<file path="src/rtl/fft_unload_ctrl_if.sv">
// Memory read port plus streamed output port of the FFT unload sequencer.
// Latency: none, this is wiring only.
// Backpressure: out_ready from the consumer; the memory side has no stall.
interface fft_unload_ctrl_if #(
    parameter int N             = 32,
    parameter int word_size     = 16,
    parameter int address_width = $clog2(N)
) ();
    logic                     rd_en;
    logic [address_width-1:0] rd_addr1;
    logic [address_width-1:0] rd_addr2;
    logic [2*word_size-1:0]   rd_samp1;
    logic [2*word_size-1:0]   rd_samp2;
    logic [2*word_size-1:0]   out_data;
    logic [address_width-1:0] out_index;
    logic                     out_valid;
    logic                     out_ready;
    logic                     out_last;

    // Sequencer side: drives the memory and the output stream.
    modport master (
        output rd_en, rd_addr1, rd_addr2,
        input  rd_samp1, rd_samp2,
        output out_data, out_index, out_valid, out_last,
        input  out_ready
    );

    // Memory and consumer side.
    modport slave (
        input  rd_en, rd_addr1, rd_addr2,
        output rd_samp1, rd_samp2,
        input  out_data, out_index, out_valid, out_last,
        output out_ready
    );
endinterface

</file>
<file path="src/rtl/fft_unload_ctrl.sv">
// Unloads an N-point FFT result RAM as paired reads and streams one sample per cycle; FFT_UNLOAD_BITREV_EN selects bit-reversed RAM addressing.
// Latency: start at edge 0, first read in cycle 1, first output sample in cycle 3, done one cycle after the last handshake.
// Backpressure: out_ready low holds the output; reads stop once buffered plus in-flight pairs reach BUF_DEPTH.
module fft_unload_ctrl #(
    parameter int N             = 32,
    parameter int word_size     = 16,
    parameter int address_width = $clog2(N),
    parameter int BUF_DEPTH     = 4
) (
    input  logic                 clk,
    input  logic                 reset_n,
    input  logic                 start,
    fft_unload_ctrl_if.master    bus,
    output logic                 busy,
    output logic                 done
);
    localparam int PW = address_width - 1;
    localparam int BW = $clog2(BUF_DEPTH);
    localparam int DW = 2 * word_size;

    typedef enum logic [1:0] {IDLE, READ, DRAIN} state_t;

    state_t          state, state_nxt;
    logic [PW-1:0]   rd_pair;     // next pair to read from the RAM
    logic [PW-1:0]   out_pair;    // pair currently at the buffer head
    logic            out_slot;    // 0: emitting slot1, 1: emitting slot2
    logic            inflight;    // a read was issued last cycle, data arrives now
    logic [BW:0]     count;       // pairs held in the buffer
    logic [BW-1:0]   wptr, rptr;
    logic [BW+1:0]   occ;
    logic            credit, hs, pop;
    logic [DW-1:0]   buf1 [BUF_DEPTH];
    logic [DW-1:0]   buf2 [BUF_DEPTH];

    // A read may only go out when its landing slot is already guaranteed.
    assign occ    = {1'b0, count} + {{(BW+1){1'b0}}, inflight};
    assign credit = occ < (BW+2)'(BUF_DEPTH);
    assign hs     = bus.out_valid && bus.out_ready;
    assign pop    = hs && out_slot;

`ifdef FFT_UNLOAD_BITREV_EN
    function automatic logic [address_width-1:0] bitrev(input logic [address_width-1:0] a);
        logic [address_width-1:0] r;
        for (int b = 0; b < address_width; b++) r[b] = a[address_width-1-b];
        return r;
    endfunction

    assign bus.rd_addr1 = bitrev({rd_pair, 1'b0});
    assign bus.rd_addr2 = bitrev({rd_pair, 1'b1});
`else
    assign bus.rd_addr1 = {rd_pair, 1'b0};
    assign bus.rd_addr2 = {rd_pair, 1'b1};
`endif

    // FSM state register.
    always_ff @(posedge clk or negedge reset_n) begin
        if (!reset_n) state <= IDLE;
        else          state <= state_nxt;
    end

    // Next state and read strobe; the last read hands over to DRAIN.
    always_comb begin
        state_nxt  = state;
        bus.rd_en  = 1'b0;
        case (state)
            IDLE:  if (start) state_nxt = READ;
            READ:  if (credit) begin
                       bus.rd_en = 1'b1;
                       if (rd_pair == PW'(N/2 - 1)) state_nxt = DRAIN;
                   end
            DRAIN: if (hs && bus.out_last) state_nxt = IDLE;
            default: state_nxt = IDLE;
        endcase
    end

    assign busy = (state != IDLE);

    // Output view of the buffer head; zeroed while nothing is buffered.
    always_comb begin
        bus.out_valid = (count != '0);
        bus.out_data  = '0;
        bus.out_index = '0;
        bus.out_last  = 1'b0;
        if (bus.out_valid) begin
            bus.out_data  = out_slot ? buf2[rptr] : buf1[rptr];
            bus.out_index = {out_pair, out_slot};
            bus.out_last  = &{out_pair, out_slot};
        end
    end

    // Address/index counters, buffer occupancy and the done pulse.
    always_ff @(posedge clk or negedge reset_n) begin
        if (!reset_n) begin
            rd_pair  <= '0;
            out_pair <= '0;
            out_slot <= 1'b0;
            inflight <= 1'b0;
            count    <= '0;
            wptr     <= '0;
            rptr     <= '0;
            done     <= 1'b0;
        end else begin
            inflight <= bus.rd_en;
            done     <= (state == DRAIN) && hs && bus.out_last;
            if (state == IDLE && start) begin
                rd_pair  <= '0;
                out_pair <= '0;
                out_slot <= 1'b0;
            end else begin
                if (bus.rd_en) rd_pair <= rd_pair + 1'b1;
                if (hs) begin
                    out_slot <= ~out_slot;
                    if (out_slot) out_pair <= out_pair + 1'b1;
                end
            end
            if (inflight) wptr <= wptr + 1'b1;
            if (pop)      rptr <= rptr + 1'b1;
            count <= count + {{BW{1'b0}}, inflight} - {{BW{1'b0}}, pop};
        end
    end

    // Pair buffer storage, written the cycle after each read strobe.
    always_ff @(posedge clk) begin
        if (inflight) begin
            buf1[wptr] <= bus.rd_samp1;
            buf2[wptr] <= bus.rd_samp2;
        end
    end
endmodule

</file>
<file path="src/flat_wrapper.sv">
// flat-port wrapper written by rule: the top's interface ports become plain ports
module fft_unload_ctrl_flat 
#(
    parameter int N             = 32,
    parameter int word_size     = 16,
    parameter int address_width = $clog2(N),
    parameter int BUF_DEPTH     = 4
)
  (clk, reset_n, start, busy, done, bus_rd_en, bus_rd_addr1, bus_rd_addr2, bus_rd_samp1, bus_rd_samp2, bus_out_data, bus_out_index, bus_out_valid, bus_out_last, bus_out_ready);
  fft_unload_ctrl_if #(.N(N), .word_size(word_size), .address_width(address_width)) bus_i ();
  input  logic clk;
  input  logic reset_n;
  input  logic start;
  output logic busy;
  output logic done;
  output wire logic [$bits(bus_i.rd_en)-1:0] bus_rd_en;
  output wire logic [$bits(bus_i.rd_addr1)-1:0] bus_rd_addr1;
  output wire logic [$bits(bus_i.rd_addr2)-1:0] bus_rd_addr2;
  input wire logic [$bits(bus_i.rd_samp1)-1:0] bus_rd_samp1;
  input wire logic [$bits(bus_i.rd_samp2)-1:0] bus_rd_samp2;
  output wire logic [$bits(bus_i.out_data)-1:0] bus_out_data;
  output wire logic [$bits(bus_i.out_index)-1:0] bus_out_index;
  output wire logic [$bits(bus_i.out_valid)-1:0] bus_out_valid;
  output wire logic [$bits(bus_i.out_last)-1:0] bus_out_last;
  input wire logic [$bits(bus_i.out_ready)-1:0] bus_out_ready;
  assign bus_rd_en = bus_i.rd_en;
  assign bus_rd_addr1 = bus_i.rd_addr1;
  assign bus_rd_addr2 = bus_i.rd_addr2;
  assign bus_i.rd_samp1 = bus_rd_samp1;
  assign bus_i.rd_samp2 = bus_rd_samp2;
  assign bus_out_data = bus_i.out_data;
  assign bus_out_index = bus_i.out_index;
  assign bus_out_valid = bus_i.out_valid;
  assign bus_out_last = bus_i.out_last;
  assign bus_i.out_ready = bus_out_ready;
  fft_unload_ctrl #(.N(N), .word_size(word_size), .address_width(address_width), .BUF_DEPTH(BUF_DEPTH)) u_core (.clk(clk), .reset_n(reset_n), .start(start), .bus(bus_i), .busy(busy), .done(done));
endmodule
</file>
<file path="config.mk">
export PLATFORM = asap7
export DESIGN_NAME = fft_unload_ctrl_flat
export DESIGN_NICKNAME = d
export VERILOG_FILES = /design/src/rtl/fft_unload_ctrl_if.sv /design/src/rtl/fft_unload_ctrl.sv /design/src/flat_wrapper.sv
export SDC_FILE = /design/constraint.sdc
export NUM_CORES = 1
export LEC_CHECK = 0
export ABC_AREA = 1
export BUFFER_PORTS_ARGS = -buffer_cell BUFx2_ASAP7_75t_R
export CORE_MARGIN = 1
export CORE_UTILIZATION = 33
export CORNER = TC
export DETAILED_ROUTE_END_ITERATION = 10
export PLACE_DENSITY = 0.47
export SLEW_MARGIN = 15
export SYNTH_ARGS = -nofsm -noshare
export SYNTH_HDL_FRONTEND = slang
export SYNTH_SLANG_ARGS = --single-unit
</file>
<file path="constraint.sdc">
# times in ps, capacitances in fF
create_clock -name clk -period 575 [get_ports clk]
set_clock_uncertainty 10 [all_clocks]
set_input_delay 57.5 -clock clk [delete_from_list [all_inputs] [get_ports clk]]
set_output_delay 57.5 -clock clk [all_outputs]
set_load 5 [all_outputs]
</file>
<file path="asap7_excerpts/config.mk">
# From asap7/config.mk (excerpt)
# A value set with ?= is a default, which the design's own settings replace.
export DONT_USE_CELLS          = *x1p*_ASAP7* *xp*_ASAP7*
export DONT_USE_CELLS          += SDF* ICG*
export PLACE_DENSITY ?= 0.60
export MIN_ROUTING_LAYER       ?= M2
export MIN_CLK_ROUTING_LAYER   ?= M4
export MAX_ROUTING_LAYER       ?= M7
</file>
<file path="asap7_excerpts/tech.lef">
# From asap7/lef/asap7_tech_1x_201209.lef (excerpt)
LAYER M2
  TYPE ROUTING ;
  DIRECTION HORIZONTAL ;
  WIDTH 0.018 ;
  PITCH 0.045 0.036 ;
END M2
LAYER M3
  TYPE ROUTING ;
  DIRECTION VERTICAL ;
  PITCH 0.036 ;
  WIDTH 0.018 ;
END M3
LAYER M4
  TYPE ROUTING ;
  DIRECTION HORIZONTAL ;
  PITCH 0.048 ;
  WIDTH 0.024 ;
END M4
LAYER M5
  TYPE ROUTING ;
  DIRECTION VERTICAL ;
  PITCH 0.048 ;
  WIDTH 0.024 ;
END M5
LAYER M6
  TYPE ROUTING ;
  DIRECTION HORIZONTAL ;
  PITCH 0.064 ;
  WIDTH 0.032 ;
END M6
LAYER M7
  TYPE ROUTING ;
  DIRECTION VERTICAL ;
  PITCH 0.064 ;
  WIDTH 0.032 ;
  TYPE ROUTING ;
  DIRECTION VERTICAL ;
END M7
# From asap7/lef/asap7sc7p5t_28_R_1x_220121a.lef (excerpt)
SITE asap7sc7p5t
  CLASS CORE ;
  SIZE 0.054 BY 0.270 ;
END asap7sc7p5t
</file>
<file path="asap7_excerpts/setRC.tcl">
# From asap7/setRC.tcl (excerpt)
# kohm/um and fF/um, for estimates until the routed wires are extracted.
set_layer_rc -layer M2 -resistance 4.62311E-02 -capacitance 1.84542E-01
set_layer_rc -layer M3 -resistance 3.63251E-02 -capacitance 1.53955E-01
set_layer_rc -layer M4 -resistance 2.03083E-02 -capacitance 1.89434E-01
set_layer_rc -layer M5 -resistance 1.93005E-02 -capacitance 1.71593E-01
set_layer_rc -layer M6 -resistance 1.18619E-02 -capacitance 1.76146E-01
set_layer_rc -layer M7 -resistance 1.25311E-02 -capacitance 1.47030E-01
set_wire_rc -signal -resistance 3.23151E-02 -capacitance 1.73323E-01
set_wire_rc -clock -resistance 5.13971E-02 -capacitance 1.44549E-01
</file>
<file path="asap7_excerpts/cells.lib">
/* Parts of the Liberty data used for synthesis and timing (excerpt, values as in the source).
   Cells: for some kinds of gate, the type with the most instances after synthesis of run 1. Some
   cells of the worst setup path after layout of run 1 are included. Some of that path's arcs have
   their delay table, with only the index points near the path's slews and loads. Of an arc's
   conditions, only those that set its delay on the path are kept. Further tables are examples, with
   their first few index points only. All files have the units and conditions of the first. Other
   cells, attributes and tables are omitted. */
/* asap7/lib/NLDM/asap7sc7p5t_AO_RVT_TT_nldm_211120.lib.gz */
library (asap7sc7p5t_AO_RVT_TT_nldm_211120) {
  delay_model : table_lookup;
  capacitive_load_unit (1,ff);
  leakage_power_unit : "1pW";
  time_unit : "1ps";
  voltage_unit : "1V";
  nom_temperature : 25;
  nom_voltage : 0.7;
  operating_conditions (PVT_0P7V_25C) {
    process : 1;
    temperature : 25;
    voltage : 0.7;
  }
  lu_table_template (delay_template_7x7_x1) {
    variable_1 : input_net_transition;
    variable_2 : total_output_net_capacitance;
  }
  cell (AO21x1_ASAP7_75t_R) {
    area : 0.08748;
    leakage_power () {
      value : 121.333;
    }
    pin (Y) {
      direction : output;
      function : "(A1 * A2) + (B)";
      timing () {
        related_pin : "A1";
        timing_sense : positive_unate;
        timing_type : combinational;
        cell_fall (delay_template_7x7_x1) {
          index_1 ("40, 80, 160, 320");
          index_2 ("0.72, 1.44");
          values ( \
            "29.9196, 33.0527", \
            "37.4254, 40.6912", \
            "47.9508, 51.4268", \
            "62.997, 66.9094" \
          );
        }
      }
    }
    pin (A1) {
      direction : input;
      capacitance : 0.556025;
      rise_capacitance : 0.556025;
      fall_capacitance : 0.547479;
    }
    pin (A2) {
      direction : input;
      capacitance : 0.57002;
      rise_capacitance : 0.57002;
      fall_capacitance : 0.56961;
    }
    pin (B) {
      direction : input;
      capacitance : 0.570737;
      rise_capacitance : 0.56451;
      fall_capacitance : 0.570737;
    }
  }
  cell (AOI21x1_ASAP7_75t_R) {
    area : 0.11664;
    pin (Y) {
      direction : output;
      function : "(!A1 * !B) + (!A2 * !B)";
      timing () {
        related_pin : "B";
        timing_sense : negative_unate;
        timing_type : combinational;
        when : "(A1 * !A2)";
        cell_rise (delay_template_7x7_x1) {
          index_1 ("10, 20");
          index_2 ("0.72, 1.44");
          values ( \
            "11.7541, 14.7002", \
            "14.8806, 17.9231" \
          );
        }
      }
    }
    pin (A1) {
      direction : input;
      capacitance : 1.11252;
      rise_capacitance : 1.09883;
      fall_capacitance : 1.11252;
    }
    pin (A2) {
      direction : input;
      capacitance : 0.963289;
      rise_capacitance : 0.963289;
      fall_capacitance : 0.962465;
    }
    pin (B) {
      direction : input;
      capacitance : 1.13437;
      rise_capacitance : 1.13437;
      fall_capacitance : 1.1324;
    }
  }
}
/* asap7/lib/NLDM/asap7sc7p5t_INVBUF_RVT_TT_nldm_220122.lib.gz */
library (asap7sc7p5t_INVBUF_RVT_TT_nldm_211120) {
  lu_table_template (delay_template_7x7_x1) {
    variable_1 : input_net_transition;
    variable_2 : total_output_net_capacitance;
  }
  cell (BUFx2_ASAP7_75t_R) {
    area : 0.0729;
    pin (Y) {
      direction : output;
      function : "A";
      timing () {
        related_pin : "A";
        timing_sense : positive_unate;
        timing_type : combinational;
        cell_rise (delay_template_7x7_x1) {
          index_1 ("20, 40");
          index_2 ("1.44, 2.88, 5.76, 11.52");
          values ( \
            "22.2077, 25.515, 31.5351, 43.0399", \
            "27.6291, 31.04, 37.1229, 48.6769" \
          );
        }
      }
    }
    pin (A) {
      direction : input;
      capacitance : 0.534279;
      rise_capacitance : 0.534279;
      fall_capacitance : 0.53423;
    }
  }
}
/* asap7/lib/NLDM/asap7sc7p5t_OA_RVT_TT_nldm_211120.lib.gz */
library (asap7sc7p5t_OA_RVT_TT_nldm_211120) {
  lu_table_template (delay_template_7x7_x1) {
    variable_1 : input_net_transition;
    variable_2 : total_output_net_capacitance;
  }
  cell (OAI21x1_ASAP7_75t_R) {
    area : 0.11664;
    pin (Y) {
      direction : output;
      function : "(!A1 * !A2) + (!B)";
      timing () {
        related_pin : "A1";
        timing_sense : negative_unate;
        timing_type : combinational;
        cell_fall (delay_template_7x7_x1) {
          index_1 ("10, 20, 40, 80");
          index_2 ("0.72, 1.44, 2.88");
          values ( \
            "8.78214, 10.9496, 15.1471", \
            "10.4612, 12.9974, 17.48", \
            "12.9795, 16.0822, 21.3603", \
            "16.2554, 20.3794, 27.0943" \
          );
        }
      }
    }
    pin (A1) {
      direction : input;
      capacitance : 1.1124;
      rise_capacitance : 1.1124;
      fall_capacitance : 1.09705;
    }
    pin (A2) {
      direction : input;
      capacitance : 0.952497;
      rise_capacitance : 0.952497;
      fall_capacitance : 0.952422;
    }
    pin (B) {
      direction : input;
      capacitance : 1.25069;
      rise_capacitance : 1.24855;
      fall_capacitance : 1.25069;
    }
  }
}
/* asap7/lib/NLDM/asap7sc7p5t_SEQ_RVT_TT_nldm_220123.lib */
library (asap7sc7p5t_SEQ_RVT_TT_nldm_220123) {
  lu_table_template (delay_template_7x7) {
    variable_1 : input_net_transition;
    variable_2 : total_output_net_capacitance;
  }
  power_lut_template (passive_power_template_7x1) {
    variable_1 : input_transition_time;
  }
  cell (DFFASRHQNx1_ASAP7_75t_R) {
    area : 0.37908;
    pin (QN) {
      direction : output;
      function : "IQN";
      timing () {
        related_pin : "CLK";
        timing_sense : non_unate;
        timing_type : rising_edge;
        cell_fall (delay_template_7x7) {
          index_1 ("5, 10, 20, 40");
          index_2 ("1.44, 2.88, 5.76, 11.52");
          values ( \
            "58.133, 67.2161, 80.6453, 102.26", \
            "59.8579, 68.9454, 82.3745, 103.994", \
            "63.2169, 72.3062, 85.7377, 107.359", \
            "68.8819, 77.9739, 91.4094, 113.046" \
          );
        }
      }
    }
    pin (CLK) {
      direction : input;
      capacitance : 0.462899;
      rise_capacitance : 0.462899;
      fall_capacitance : 0.461096;
    }
    pin (D) {
      direction : input;
      capacitance : 0.561679;
      rise_capacitance : 0.561679;
      fall_capacitance : 0.558755;
    }
    pin (RESETN) {
      direction : input;
      capacitance : 0.73979;
      rise_capacitance : 0.73979;
      fall_capacitance : 0.737324;
    }
    pin (SETN) {
      direction : input;
      capacitance : 1.07945;
      rise_capacitance : 1.07724;
      fall_capacitance : 1.07945;
    }
    ff (IQN,IQNN) {
      clear : "!SETN";
      clocked_on : "CLK";
      next_state : "!D";
      preset : "!RESETN";
    }
  }
  cell (DFFHQNx1_ASAP7_75t_R) {
    area : 0.2916;
    leakage_power () {
      value : 229.737;
    }
    pin (QN) {
      direction : output;
      function : "IQN";
    }
    pin (CLK) {
      direction : input;
      capacitance : 0.474736;
      rise_capacitance : 0.474467;
      fall_capacitance : 0.474736;
      internal_power () {
        when : "(!D * !QN)";
        fall_power (passive_power_template_7x1) {
          index_1 ("5, 10, 20");
          values ( \
            "0.573837, 0.570405, 0.564506" \
          );
        }
      }
    }
    pin (D) {
      direction : input;
      capacitance : 0.558822;
      rise_capacitance : 0.558822;
      fall_capacitance : 0.555706;
    }
    ff (IQN,IQNN) {
      clocked_on : "CLK";
      next_state : "!D";
    }
  }
}
/* asap7/lib/NLDM/asap7sc7p5t_SIMPLE_RVT_TT_nldm_211120.lib.gz */
library (asap7sc7p5t_SIMPLE_RVT_TT_nldm_211120) {
  lu_table_template (delay_template_7x7_x1) {
    variable_1 : input_net_transition;
    variable_2 : total_output_net_capacitance;
  }
  cell (NAND2x1_ASAP7_75t_R) {
    area : 0.08748;
    leakage_power () {
      value : 91.2355;
    }
    pin (Y) {
      direction : output;
      function : "(!A) + (!B)";
      timing () {
        related_pin : "A";
        timing_sense : negative_unate;
        timing_type : combinational;
        cell_rise (delay_template_7x7_x1) {
          index_1 ("20, 40, 80, 160");
          index_2 ("0.72, 1.44");
          values ( \
            "15.7507, 18.7545", \
            "21.3315, 25.3203", \
            "29.1912, 34.8475", \
            "40.4332, 48.1528" \
          );
        }
      }
    }
    pin (A) {
      direction : input;
      capacitance : 0.990183;
      rise_capacitance : 0.990183;
      fall_capacitance : 0.953971;
    }
    pin (B) {
      direction : input;
      capacitance : 0.990331;
      rise_capacitance : 0.988843;
      fall_capacitance : 0.990331;
    }
  }
}
</file>
After elaboration in Yosys (flattened, before gate mapping). Memories as Yosys holds them, arrays and structs flattened. Cells that the tools add are included.

Input port bits: 68. Logic and storage cells: 62. Memory bits (writable): 256. Flip-flop bits (word level): 20. Output and inout port bits: 52. Memories kept: 2.

Memory list: u_core.buf1 (depth 4, bits a word 32, read ports 1, clocked after Yosys merged registers in 0, wr ports 1, RTL line fft_unload_ctrl.sv:32) `logic [DW-1:0] buf1 [BUF_DEPTH];`; u_core.buf2 (depth 4, bits a word 32, read ports 1, clocked after Yosys merged registers in 0, wr ports 1, RTL line fft_unload_ctrl.sv:33) `logic [DW-1:0] buf2 [BUF_DEPTH];`.

$add $sub $neg: 7. Order comparisons: 1. Equality and inequality tests: 7. Bitwise gates (word level): 1. Reduce and logical (&&, ||, !) cells: 15. Multiplexer cells: 20.

Operator list (number): $mux 32 (2); $mux 4 (5); $add 4x1->4 const B (2); $mux 2 (4); $reduce_bool 2->1 (4); $mux 1 (7); $logic_and 1x1->1 (6); $ne 2x1->1 const B (3); $pmux 2 s3 (1); $mux 5 (1); $reduce_and 5->1 (1); $add 2x1->2 const B (2); $add 3x1->4 (1); $eq 4x4->1 const B (1); $lt 4x3->1 const B (1); $reduce_and 4->1 (1); $add 3x1->3 (1); $reduce_bool 3->1 (1); $sub 3x1->3 (1); $eq 2x1->1 const B (1); $eq 2x2->1 const B (1); $logic_not 2->1 (1); $ne 2x2->1 const B (1); $reduce_and 2->1 (1); $not 1->1 (1).

Logic depth before layout (Yosys ltp). Gate-level depths: netlist of run 1.

Depth after elaboration: 6. Gate-level depth with buffers: 7. Mapped depth without buffers: 6.

Worst setup path before layout of run 1. No wires, ideal clock.

Path type: reg2out. From: reg u_core.count[1]. To: out bus_out_data[10]. Stages on the path, launching flop included: 7. Buffers on the path: 1. Slack: 264.8 ps. Data arrival time: 242.7 ps. Required time: 507.5 ps. Cells stage by stage: DFFASRHQNx1 -> NAND2x2 -> NOR2x2 -> NOR2x2 -> BUFx12f -> OAI21x1 -> NAND2x1.

Word-level cells in the longest chain between the ends: 2.

Ends and longest elaborated chain: from (decl) (RTL line fft_unload_ctrl.sv:28) `logic [BW:0] count;`; from (signal assigned) (RTL line fft_unload_ctrl.sv:118) `count <= count + {{BW{1'b0}}, inflight} - {{BW{1'b0}}, pop};`; $reduce_bool 3->1 (RTL line fft_unload_ctrl.sv:80) `bus.out_valid = (count != '0);`; $mux 32 (RTL line fft_unload_ctrl.sv:84) `if (bus.out_valid) begin`; to (decl) (RTL line flat_wrapper.sv:21) `output wire logic [$bits(bus_i.out_data)-1:0] bus_out_data;`.

No other way between the ends.

Worst setup path in the final report of run 1.
From: reg u_core.rptr[1]. To: out bus_out_data[31].

Word-level cells in the longest chain between the ends: 3. Elaborated cells between the ends (all ways): 4. Those cells by class: mux: 2; memory: 2.

Ends and longest elaborated chain: from (decl) (RTL line fft_unload_ctrl.sv:29) `logic [BW-1:0] wptr, rptr;`; from (signal assigned) (RTL line fft_unload_ctrl.sv:117) `if (pop) rptr <= rptr + 1'b1;`; $mem_v2 4x32, on equally long branches; $mux 32 (*) (RTL line fft_unload_ctrl.sv:85) `bus.out_data = out_slot ? buf2[rptr] : buf1[rptr];`; $mux 32 (*) (RTL line fft_unload_ctrl.sv:84).

Mark *: on every way between the ends. The rest lies on a longest branch, timed or not.

Use of the excerpt's cells after synthesis of run 1.
Cells by type: DFFHQNx1 (number 256, total area 74.650 um2); AO21x1 (number 209, total area 18.283 um2); NAND2x1 (number 179, total area 15.659 um2); AOI21x1 (number 136, total area 15.863 um2); OAI21x1 (number 72, total area 8.398 um2); BUFx2 (number 41, total area 2.989 um2); DFFASRHQNx1 (number 20, total area 7.582 um2); types not in the excerpt (27) (number 448, total area 47.035 um2); all cells (number 1361, total area 190.459 um2).

Cell delays on the worst setup path of the routed design of run 1. Loads are pin plus wire capacitance. Wire resistance can move a delay away from a plain table lookup.

Path type: reg2out. Launch clock arrival: 87.8 ps.

Arcs: DFFASRHQNx1 (timing arc CLK to QN, edges rise to fall, wire delay to the input 0.0 ps, input transition 15.4 ps, fanout 2, load 3.59 fF, cell delay 74.0 ps, output arrival 161.8 ps); BUFx10 (timing arc A to Y, edges fall to fall, wire delay to the input 0.1 ps, input transition 43.6 ps, fanout 2, load 3.61 fF, cell delay 34.0 ps, output arrival 195.9 ps); BUFx24 (timing arc A to Y, edges fall to fall, wire delay to the input 0.4 ps, input transition 10.5 ps, fanout 62, load 69.43 fF, cell delay 28.2 ps, output arrival 224.6 ps); BUFx24 (timing arc A to Y, edges fall to fall, wire delay to the input 11.1 ps, input transition 51.4 ps, fanout 67, load 73.61 fF, cell delay 44.0 ps, output arrival 279.7 ps); AO21x1 (timing arc A1 to Y, edges fall to fall, wire delay to the input 42.3 ps, input transition 136.4 ps, fanout 1, load 1.24 fF, cell delay 47.3 ps, output arrival 369.3 ps); AOI21x1 (timing arc B to Y, edges fall to rise, wire delay to the input 0.1 ps, input transition 16.1 ps, fanout 1, load 1.39 fF, cell delay 16.4 ps, output arrival 385.8 ps); OAI21x1 (timing arc A1 to Y, edges rise to fall, wire delay to the input 0.1 ps, input transition 23.8 ps, fanout 1, load 2.09 fF, cell delay 15.6 ps, output arrival 401.5 ps); NAND2x1 (timing arc A to Y, edges fall to rise, wire delay to the input 0.4 ps, input transition 42.3 ps, fanout 1, load 0.68 fF, cell delay 21.5 ps, output arrival 423.5 ps); BUFx2 (timing arc A to Y, edges rise to rise, wire delay to the input 0.1 ps, input transition 20.8 ps, fanout 1, load 5.12 fF, cell delay 30.2 ps, output arrival 453.7 ps).

Data arrival time: 454.2 ps. Required time: 507.5 ps. Slack: 53.3 ps.

==> results of run 1 <==
[cells by family (layout without fill, tap and decap cells)]
| logic type | Yosys count | after routing | synth area share |
|---|---|---|---|
| AOI/OAI and AO/OA | 600 | 600 | 0.322 |
| xor gates and xnor gates | 8 | 8 | 0.00674 |
| other | 2 | 22 | 0.000459 |
| and+or+nand+nor | 335 | 335 | 0.158 |
| DFF | 276 | 276 | 0.432 |
| buffers and inverters | 139 | 297 | 0.0800 |
| adders and majority gates | 1 | 1 | 0.00107 |
[layout by cell type (no fill, tap or decap), types with 2 or more instances in the layout]
| master | netlist | routed |
|---|---|---|
| AO21x1 | 209 | 209 |
| AND2x2 | 2 | 2 |
| BUFx16f | 0 | 16 |
| OA21x2 | 131 | 131 |
| NAND2x1 | 179 | 179 |
| INVx1 | 23 | 22 |
| NOR2x2 | 4 | 4 |
| DFFHQNx1 | 256 | 256 |
| INVx3 | 1 | 3 |
| XOR2x2 | 8 | 8 |
| OAI21x1 | 72 | 72 |
| NOR2x1 | 140 | 140 |
| AOI21x1 | 136 | 136 |
| BUFx24 | 0 | 3 |
| TIEHIx1 | 1 | 21 |
| BUFx10 | 0 | 7 |
| AO21x2 | 50 | 50 |
| INVx4 | 1 | 2 |
| NOR3x1 | 3 | 3 |
| DFFASRHQNx1 | 20 | 20 |
| BUFx2 | 41 | 219 |
| BUFx4f | 13 | 3 |
| BUFx3 | 30 | 8 |
| INVx5 | 0 | 2 |
| AND3x1 | 2 | 2 |
| BUFx8 | 0 | 3 |
| BUFx6f | 5 | 6 |
[power groups by stage]
stage | registers [uW] | clock network (uW) | logic (uW)
finish | 1310 | 467 | 1940
global route | 1330 | 489 | 2040
CTS | 1310 | 474 | 1930
detailed placement | 1330 | 0 | 1910
global placement | 1330 | 0 | 1910
floorplan | 1310 | 0 | 1730
[worst max-delay path: stages, from the launching register on]
cell	delay, ps
DFFASRHQNx1	74
BUFx10	34
BUFx24	28
BUFx24	44
AO21x1	47
AOI21x1	16
OAI21x1	16
NAND2x1	22
BUFx2	30
[per-layer routing]
metal / wire length [um] / up-vias / global-route usage
M3: 2150 / 455 / 0.159
M5: 97 / 0 / 0.0124
M1: - / 4870 / -
M7: 0 / - / 0
M6: 0 / 0 / 0
M2: 2160 / 7096 / 0.209
M4: 283 / 88 / 0.0206
[stage by stage]
| stage | setup WS, ps | cells | total power, uW | hold WS [ps] | util |
|---|---|---|---|---|---|
| 2_1_floorplan | 265 | 1381 | 3040 | 26.3 | - |
| 3_3_place_gp | 163 | 1579 | 3240 | 54.5 | 0.340 |
| 3_5_place_dp | 159 | 1579 | 3240 | 54.3 | 0.340 |
| 4_1_cts | 60.6 | 1706 | 3720 | 0.0119 | 0.365 |
| 5_1_grt | 30.4 | 1715 | 3860 | 0.143 | 0.368 |
| 6_report | 53.3 | 1715 | 3720 | 3.72 | 0.368 |
[registers in the layout, summed over array words and instances, names as in the netlist]
signal           flops
u_core.inflight      1
u_core.done          1
u_core.count         3
u_core.out_pair      4
u_core.wptr          2
u_core.state         2
u_core.buf2        128
u_core.buf1        128
u_core.out_slot      1
u_core.rd_pair       4
u_core.rptr          2
[cell type report]
| class | count | area share |
|---|---|---|
| multi-input cells | 944 | 0.443 |
| flip-flops and latches | 276 | 0.392 |
| inverters | 26 | 0.00605 |
| clock inverters | 6 | 0.00376 |
| tie cells | 22 | 0.00459 |
| repair buffers | 239 | 0.0935 |
| well taps | 176 | 0.0245 |
| clock buffers | 26 | 0.0319 |
[how the worst max path moves through the flow]
| stage | end | slack (ps) | startpoint |
|---|---|---|---|
| after floorplan | bus_out_data[10] | 265 | u_core.count[1]$_DFF_PN0_ |
| after global placement | bus_out_data[21] | 163 | u_core.count[1]$_DFF_PN0_ |
| after detailed placement | bus_out_data[21] | 159 | u_core.count[1]$_DFF_PN0_ |
| after CTS | bus_out_data[21] | 61 | u_core.count[1]$_DFF_PN0_ |
| after global routing | bus_out_data[31] | 30 | u_core.rptr[1]$_DFFE_PN0P_ |
| final | bus_out_data[31] | 53 | u_core.rptr[1]$_DFFE_PN0P_ |
==> summary.txt, run 1 <==
Floorplanning
  – I/O pin cnt: 120
  – Chip width: 26.0 um
  – Core Area: 570 sq um
  – Die Y: 26.0 um
  – Rows: 88
  – Initial core utilization: 0.334
  – Die ar.: 677 sq um

Global route
  – Remaining Overflow, GRT: 0
  – All-Layer GR Usage: 0.0822
  – First-pass GRT wire length: 6900 um
  – Vias in the first global route: 11374
  – Largest net degree at the start of global routing: 130

Synthesis
  – Main flop type after synthesis: DFFHQNx1
  – Avg Cell Area, Syn: 0.140 sq um
  – Ys Warns: 1
  – Count leader, synth: DFFHQNx1
  – Mapped Cells: 1361
  – Post-synth top cells: DFFHQNx1 (256), AO21x1 (209), NAND2x1 (179)
  – Largest cells by area after synthesis: DFFHQNx1 (39%), AO21x1 (9.6%), AOI21x1 (8.3%)
  – Post-synth cell types: 34
  – Post-Syn Area: 190 sq um
  – Ys async rst share: 0.0725
  – Yosys top cell area share: 0.392
  – Cell taking the most area after synthesis: DFFHQNx1
  – Seq/Total Area, Yosys: 0.432
  – Yosys reg bits: 276

Setup path
  – CP Class: register to output port
  – CP required: 507 ps
  – CP startpoint kind: register
  – Worst R2R Path Depth: 6
  – Crit end category: output port
  – Reg2reg start: u_core.inflight$_DFF_PN0_
  – RR Endpoint: u_core.buf2[3][18]$_DFFE_PP_
  – Critical Path AT: 454 ps
  – CP max FO: 67
  – R2R Setup Slk: 197 ps

Timing
  – Setup TNS: 0 ps
  – Fin. Hold Viols: 0
  – Slew Limit Fails: 0
  – Tmin final: 522 ps
  – Worst relative slew slack: 0.249
  – Final setup fails: 0
  – RSZ-0062 raised after global routing: false
  – Least-Margin Pin Slew: 240 ps
  – Fin crit share: 0.907
  – Peak Freq: 1920 MHz

Flow run
  – MaxCap Viol Count: 0

Worst hold path
  – Min-delay src: bus_rd_samp1[24]
  – HP Class: primary input to register
  – Hold Crit Depth: 3
  – Worst Hold End: u_core.buf1[1][24]$_DFFE_PP_

Route
  – Residual DRC: 0
  – Pre-Repair DR Iteration Count: 4
  – Avg Vias per Cell: 7.29
  – Routed Antenna Nets: 0
  – Total Wirelength: 4690 um
  – DR iter-0 viols: 188
  – DR WL/cell: 2.74 um
  – Via count: 12509

Final layout
  – Multi-input logic area: 92.9 sq um
  – # fillers: 2742
  – Design Area, Final: 210 sq um
  – Net count, final: 1596
  – Area Growth Syn to Fin: 10.0%
  – ANT cells: 0
  – Register area: 82.2 sq um
  – Share of layout cells above drive strength 1: 0.308

Place
  – Final RePlAce weighted congestion: 0.537
  – Post-DP HPWL: 2990 um
  – Area after DPL: 193 sq um
  – IO buf count: 117

Power
  – Clk pwr share: 0.126
  – Internal: 2190 uW
  – Worst vdd ir: 5.40 mV
  – Switching power: 1530 uW
  – Switching Fraction: 0.412
  – Combinational share of power: 0.522
  – P per Cell Area: 17700 nW/um^2
  – Flop pwr share: 0.352
  – Leak: 0.165 uW

Status
  – Status: finished, final reports clean

Clock tree
  – CTS Root Buffer Type: BUFx8
  – Cts hold-fix bufs: 95
  – Inserted Clock Buffers: 18
  – Total setup buffers inserted after CTS: 0
  – Resized cells post-CTS: 0
  – Number of H-tree levels: 1
  – Worst-path clk slew: 17 ps
  – Later-pin clock latency in the skew report: 88 ps
  – CTS tree: done
  – CTS Sinks: 276
  – Maximum buffer depth of the clock tree: 3
Power figures use the tool's default switching activity.
==> run 2, diff against run 1 <==
--- a/config.mk
+++ b/config.mk
@@ -7,6 +7,8 @@
 export LEC_CHECK = 0
 export ABC_AREA = 1
 export BUFFER_PORTS_ARGS = -buffer_cell BUFx2_ASAP7_75t_R
+export CAP_MARGIN = 25
+export CORE_ASPECT_RATIO = 0.5
 export CORE_MARGIN = 1
 export CORE_UTILIZATION = 33
 export CORNER = TC
==> run 2 against run 1 <==
Against the previous run: first-iteration DRC count rose by 21%; clock-buffer cell count is 2 lower; global-route usage is 0.18 points lower; combinational power about the same; routed wire length down 1.0%; critical path depth is 1 lower; die area is 0.86% higher; critical path type unchanged; highest routed layer unchanged.
==> summary.txt, run 2 (same netlist as run 1, synthesis figures left out) <==
Status
  – Status: finished, final reports clean

Flow run
  – MaxCap Viol Count: 0

Timing
  – Tmin final: 523 ps
  – Hold WS: 3.02 ps
  – Worst relative slew slack: 0.275
  – Least-Margin Pin Slew: 232 ps
  – Slew Limit Fails: 0
  – Fin. Hold Viols: 0
  – Peak Freq: 1910 MHz
  – RSZ-0062 raised after global routing: false
  – Final setup fails: 0
  – Setup TNS: 0 ps
  – Fin crit share: 0.910

Place
  – Post-DP HPWL: 3100 um
  – Final RePlAce weighted congestion: 0.533
  – IO buf count: 117

Clock tree
  – Later-pin clock latency in the skew report: 87 ps
  – Number of H-tree levels: 1
  – Maximum buffer depth of the clock tree: 3
  – CTS Root Buffer Type: BUFx8
  – Inserted Clock Buffers: 16
  – CTS Sinks: 276
  – CTS tree: done
  – Worst-path clk slew: 19 ps

Route
  – Avg Vias per Cell: 7.57
  – Residual DRC: 0
  – DR WL/cell: 2.80 um
  – DR iter-0 viols: 228
  – Via count: 12577
  – Routed Antenna Nets: 0
  – Pre-Repair DR Iteration Count: 4
  – Total Wirelength: 4650 um

Power
  – Worst vdd ir: 6.28 mV
  – Clk pwr share: 0.113
  – Leak: 0.159 uW
  – Flop pwr share: 0.361
  – Switching Fraction: 0.416
  – P per Cell Area: 17800 nW/um^2
  – Internal: 2120 uW
  – Pwr Total: 3640 uW
  – Switching power: 1510 uW
  – Combinational share of power: 0.526

Setup path
  – Crit end category: output port
  – CP required: 507 ps
  – CP startpoint kind: register
  – CP Class: register to output port
  – Critical Path AT: 456 ps
  – CP max FO: 20

Floorplanning
  – I/O pin cnt: 120
  – Initial core utilization: 0.336
  – Rows: 62
  – Core Area: 568 sq um
  – Chip width: 36.0 um
  – Die Y: 19.0 um
  – Die ar.: 683 sq um

Final layout
  – ANT cells: 0
  – Area Growth Syn to Fin: 7.50%
  – Commonest non-fill, non-tap cell in the layout: DFFHQNx1
  – Multi-input logic area: 92.9 sq um
  – # fillers: 2697
  – Register area: 82.2 sq um
  – Share of layout cells above drive strength 1: 0.293
  – Largest registers: u_core.buf1: 128 flops, u_core.buf2: 128 flops
  – Net count, final: 1567
  – Most frequent cells in the layout: DFFHQNx1 (256), AO21x1 (209), BUFx2 (195)
  – Post-layout util: 0.361

Global route
  – First-pass GRT wire length: 6890 um
  – Vias in the first global route: 11594
  – Largest net degree at the start of global routing: 129
  – Remaining Overflow, GRT: 0
  – All-Layer GR Usage: 0.0804

Worst hold path
  – HP Class: primary input to register
[run 2: cell count changes in the layout (fill, tap and decap cells not counted), sizes merged]
| cell | previous run | this run |
|---|---|---|
| CKINVDC | 1 | 0 |
| BUF | 265 | 236 |
| INV | 31 | 28 |
[run 2: timing repair]
action,in CTS,in global routing
setup buffers,0,0
gates resized for setup,0,0
hold buffers,69,5
endpoints found under the hold margin,277,5
[run 2: worst max-delay path: stages (launching register included)]
cell and delay [ps]:
DFFASRHQNx1 87, NAND2x2 34, NOR2x2 28, NOR2x2 49, BUFx3 68, OAI21x1 28, NAND2x1 16, BUFx2 29
[run 2: routing by layer]
layer / vias to the layer above / track usage / wire length, um
M6: 0 / 0 / 0
M3: 526 / 0.157 / 2150
M4: 130 / 0.0175 / 268
M7: - / 0 / 0
M1: 4808 / - / -
M2: 7113 / 0.201 / 2090
M5: 0 / 0.0160 / 140
[run 2: path summary, 6_finish.rpt]
path	from	end	slack (ps)	depth (start not counted)
worst min register to register	u_core.buf2[0][22]$_DFFE_PP_	u_core.buf2[0][22]$_DFFE_PP_	55	2
max in group asynchronous	reset_n	u_core.out_slot$_DFFE_PN0P_	505	4
min in group asynchronous	reset_n	u_core.rd_pair[2]$_DFFE_PN0P_	14	4
worst max-delay path	u_core.count[1]$_DFF_PN0_	bus_out_data[8]	52	7
worst max register to register	u_core.inflight$_DFF_PN0_	u_core.buf1[0][12]$_DFFE_PP_	184	4
worst min-delay path	bus_rd_samp2[13]	u_core.buf2[1][13]$_DFFE_PP_	3	3
[run 2: layout make-up]
type | count | area share
tie cells | 22 | 0.00470
repair buffers | 212 | 0.0821
well taps | 156 | 0.0222
flip-flops and latches | 276 | 0.402
clock buffers | 24 | 0.0283
clock inverters | 2 | 0.00107
inverters | 26 | 0.00620
multi-input cells | 944 | 0.454
[run 2: per-stage QoR]
| stage | setup WS, ps | instances | area (sq um) |
|---|---|---|---|
| 4_1_cts | 50.1 | 1656 | 204 |
| 3_5_place_dp | 148 | 1561 | 193 |
| 6_report | 51.6 | 1662 | 205 |
| 5_1_grt | 28.9 | 1662 | 205 |
| 3_3_place_gp | 154 | 1560 | 193 |
| 2_1_floorplan | 265 | 1381 | 191 |
[run 2: power groups by stage]
stage          clock [uW]  combinational [uW]  sequential [uW]
4_1_cts               419                1930             1310
6_report              412                1910             1310
3_3_place_gp            0                1900             1330
2_1_floorplan           0                1730             1310
5_1_grt               435                2010             1330
3_5_place_dp            0                1910             1330
==> run 3, diff against run 2 <==
--- a/config.mk
+++ b/config.mk
@@ -13,6 +13,7 @@
 export CORE_UTILIZATION = 33
 export CORNER = TC
 export DETAILED_ROUTE_END_ITERATION = 10
+export MAX_ROUTING_LAYER = M5
 export PLACE_DENSITY = 0.47
 export SLEW_MARGIN = 15
 export SYNTH_ARGS = -nofsm -noshare
==> run 3 against run 2 <==
Against the previous run: global-route usage is 2.6 points higher; cell area is 0.63% higher; worst setup slack worse by 1.6 ps; power is 1.3% higher; sequential share of layout area is 0.25 points lower; flip-flop and latch count stayed put; worst hold slack worse by 1.5 ps; non-clock buffer count is 4 higher; clock power is 10% higher; critical path type unchanged; largest cell class unchanged.
==> summary.txt, run 3 (same netlist as run 1, synthesis figures left out) <==
Timing
  – RSZ-0062 raised after global routing: false
  – Peak Freq: 1900 MHz
  – Tmin final: 525 ps
  – Setup TNS: 0 ps
  – Final setup fails: 0
  – Fin. Hold Viols: 0
  – Fin crit share: 0.913
  – Worst relative slew slack: 0.380
  – Slew Limit Fails: 0
  – Least-Margin Pin Slew: 198 ps

Setup path
  – Worst path most repeated cell: NOR2x2
  – Crit end category: output port
  – CP Class: register to output port
  – CP startpoint kind: register
  – Largest stage delay, worst path: 88 ps
  – Crit-path slowest cell: DFFASRHQNx1
  – CP required: 507 ps
  – CP max FO: 20
  – CP cell instances: NAND2x2, NOR2x2, NOR2x2, BUFx3, OAI21x1, NAND2x1, BUFx2
  – Critical Path AT: 457 ps

Power
  – Switching power: 1520 uW
  – Leak: 0.161 uW
  – Clk pwr share: 0.123
  – P per Cell Area: 17900 nW/um^2
  – Switching Fraction: 0.412
  – Combinational share of power: 0.521
  – Flop pwr share: 0.356
  – Internal: 2170 uW
  – Worst vdd ir: 5.89 mV

Final layout
  – Final std cells w/o fill: 1668
  – Largest registers: u_core.buf1: 128 flops, u_core.buf2: 128 flops
  – Share of layout cells above drive strength 1: 0.296
  – Most frequent cells in the layout: DFFHQNx1 (256), AO21x1 (209), BUFx2 (198)
  – Net count, final: 1571
  – Commonest non-fill, non-tap cell in the layout: DFFHQNx1
  – Area Growth Syn to Fin: 8.18%
  – ANT cells: 0

Clock tree
  – Number of H-tree levels: 1
  – Maximum buffer depth of the clock tree: 3
  – Later-pin clock latency in the skew report: 87 ps
  – Inserted Clock Buffers: 16
  – CTS Sinks: 276
  – Cts hold-fix bufs: 77
  – Worst-path clk slew: 19 ps
  – Total setup buffers inserted after CTS: 0
  – Resized cells post-CTS: 0
  – CTS Root Buffer Type: BUFx8
  – CTS tree: done

Floorplanning
  – Core Area: 568 sq um
  – Die Y: 19.0 um
  – Chip width: 36.0 um
  – Initial core utilization: 0.336
  – Rows: 62
  – Die ar.: 683 sq um
  – I/O pin cnt: 120

Route
  – Residual DRC: 0
  – DR WL/cell: 2.80 um
  – Total Wirelength: 4680 um
  – Routed Antenna Nets: 0
  – Avg Vias per Cell: 7.52
  – Pre-Repair DR Iteration Count: 4
  – DR iter-0 viols: 204
  – Via count: 12536

Flow run
  – MaxCap Viol Count: 0

Global route
  – Vias in the first global route: 11807
  – Largest net degree at the start of global routing: 129
  – First-pass GRT wire length: 6970 um
  – Remaining Overflow, GRT: 0
  – All-Layer GR Usage: 0.106

Place
  – IO buf count: 117
  – DP Cell Count: 1561
  – Post-DP HPWL: 3110 um
  – Final RePlAce weighted congestion: 0.594

Worst hold path
  – HP Class: primary input to async pin

Status
  – Status: finished, final reports clean
## run 3: cell count changes in the layout (fill, tap and decap cells not counted), sizes merged
| cell | previous run | this run |
|---|---|---|
| BUF | 236 | 243 |
| INV | 28 | 27 |
## run 3: per-layer routing
metal | global-route usage | part of all wire | wire [um] | up-vias
M1 | - | - | - | 4818
M2 | 0.199 | 0.45 | 2080 | 7088
M3 | 0.164 | 0.47 | 2200 | 495
M4 | 0.0160 | 0.052 | 243 | 135
M5 | 0.0166 | 0.032 | 151 | 0
M6 | - | 0 | 0 | 0
M7 | - | 0 | 0 | -
## run 3: final timing paths
check	endpoint	cells after the start	slack (ps)	start
max	bus_out_data[8]	7	50	u_core.count[1]$_DFF_PN0_
min	u_core.rd_pair[2]$_DFFE_PN0P_	3	1	reset_n
max reg2reg	u_core.buf2[1][22]$_DFFE_PP_	5	194	u_core.inflight$_DFF_PN0_
min reg2reg	u_core.out_pair[2]$_DFFE_PN0P_	1	54	u_core.out_pair[2]$_DFFE_PN0P_
max in group asynchronous	u_core.out_pair[2]$_DFFE_PN0P_	3	523	reset_n
min in group clk	u_core.buf1[1][30]$_DFFE_PP_	3	2	bus_rd_samp1[30]
## run 3: layout make-up
class	count	area, sq um
fillers	2699	362
inverters	26	1.27
tie cells	22	0.962
multi-input cells	944	92.9
flip-flops and latches	276	82.2
clock buffers	27	6.87
well taps	156	4.55
clock inverters	1	0.0875
repair buffers	216	17.2
## run 3: power groups by stage
stage	Clock (uW)	Sequential [uW]	Combinational, uW
floorplan	0	1310	1730
global placement	0	1330	1910
detailed placement	0	1330	1920
CTS	461	1310	1930
global route	476	1330	2020
finish	454	1310	1920
## run 3: critical path: cells and delay by family, from the launching register on
kind	cells	cell delay, ps
buffers and inverters	2	97
AND/OR/NAND/NOR	4	128
AO/OA/AOI/OAI	1	27
flip-flops	1	88
## run 3: per-stage QoR
stage	power, uW	util	area (sq um)	hold slack (ps)	setup slack (ps)
finish	3680	0.363	206	1.50	50.0
global route	3820	0.363	206	0.465	32.7
CTS	3710	0.362	206	0.0983	47.8
detailed placement	3250	0.340	193	54.4	145
global placement	3240	0.340	193	54.1	151
floorplan	3040	-	191	26.3	265
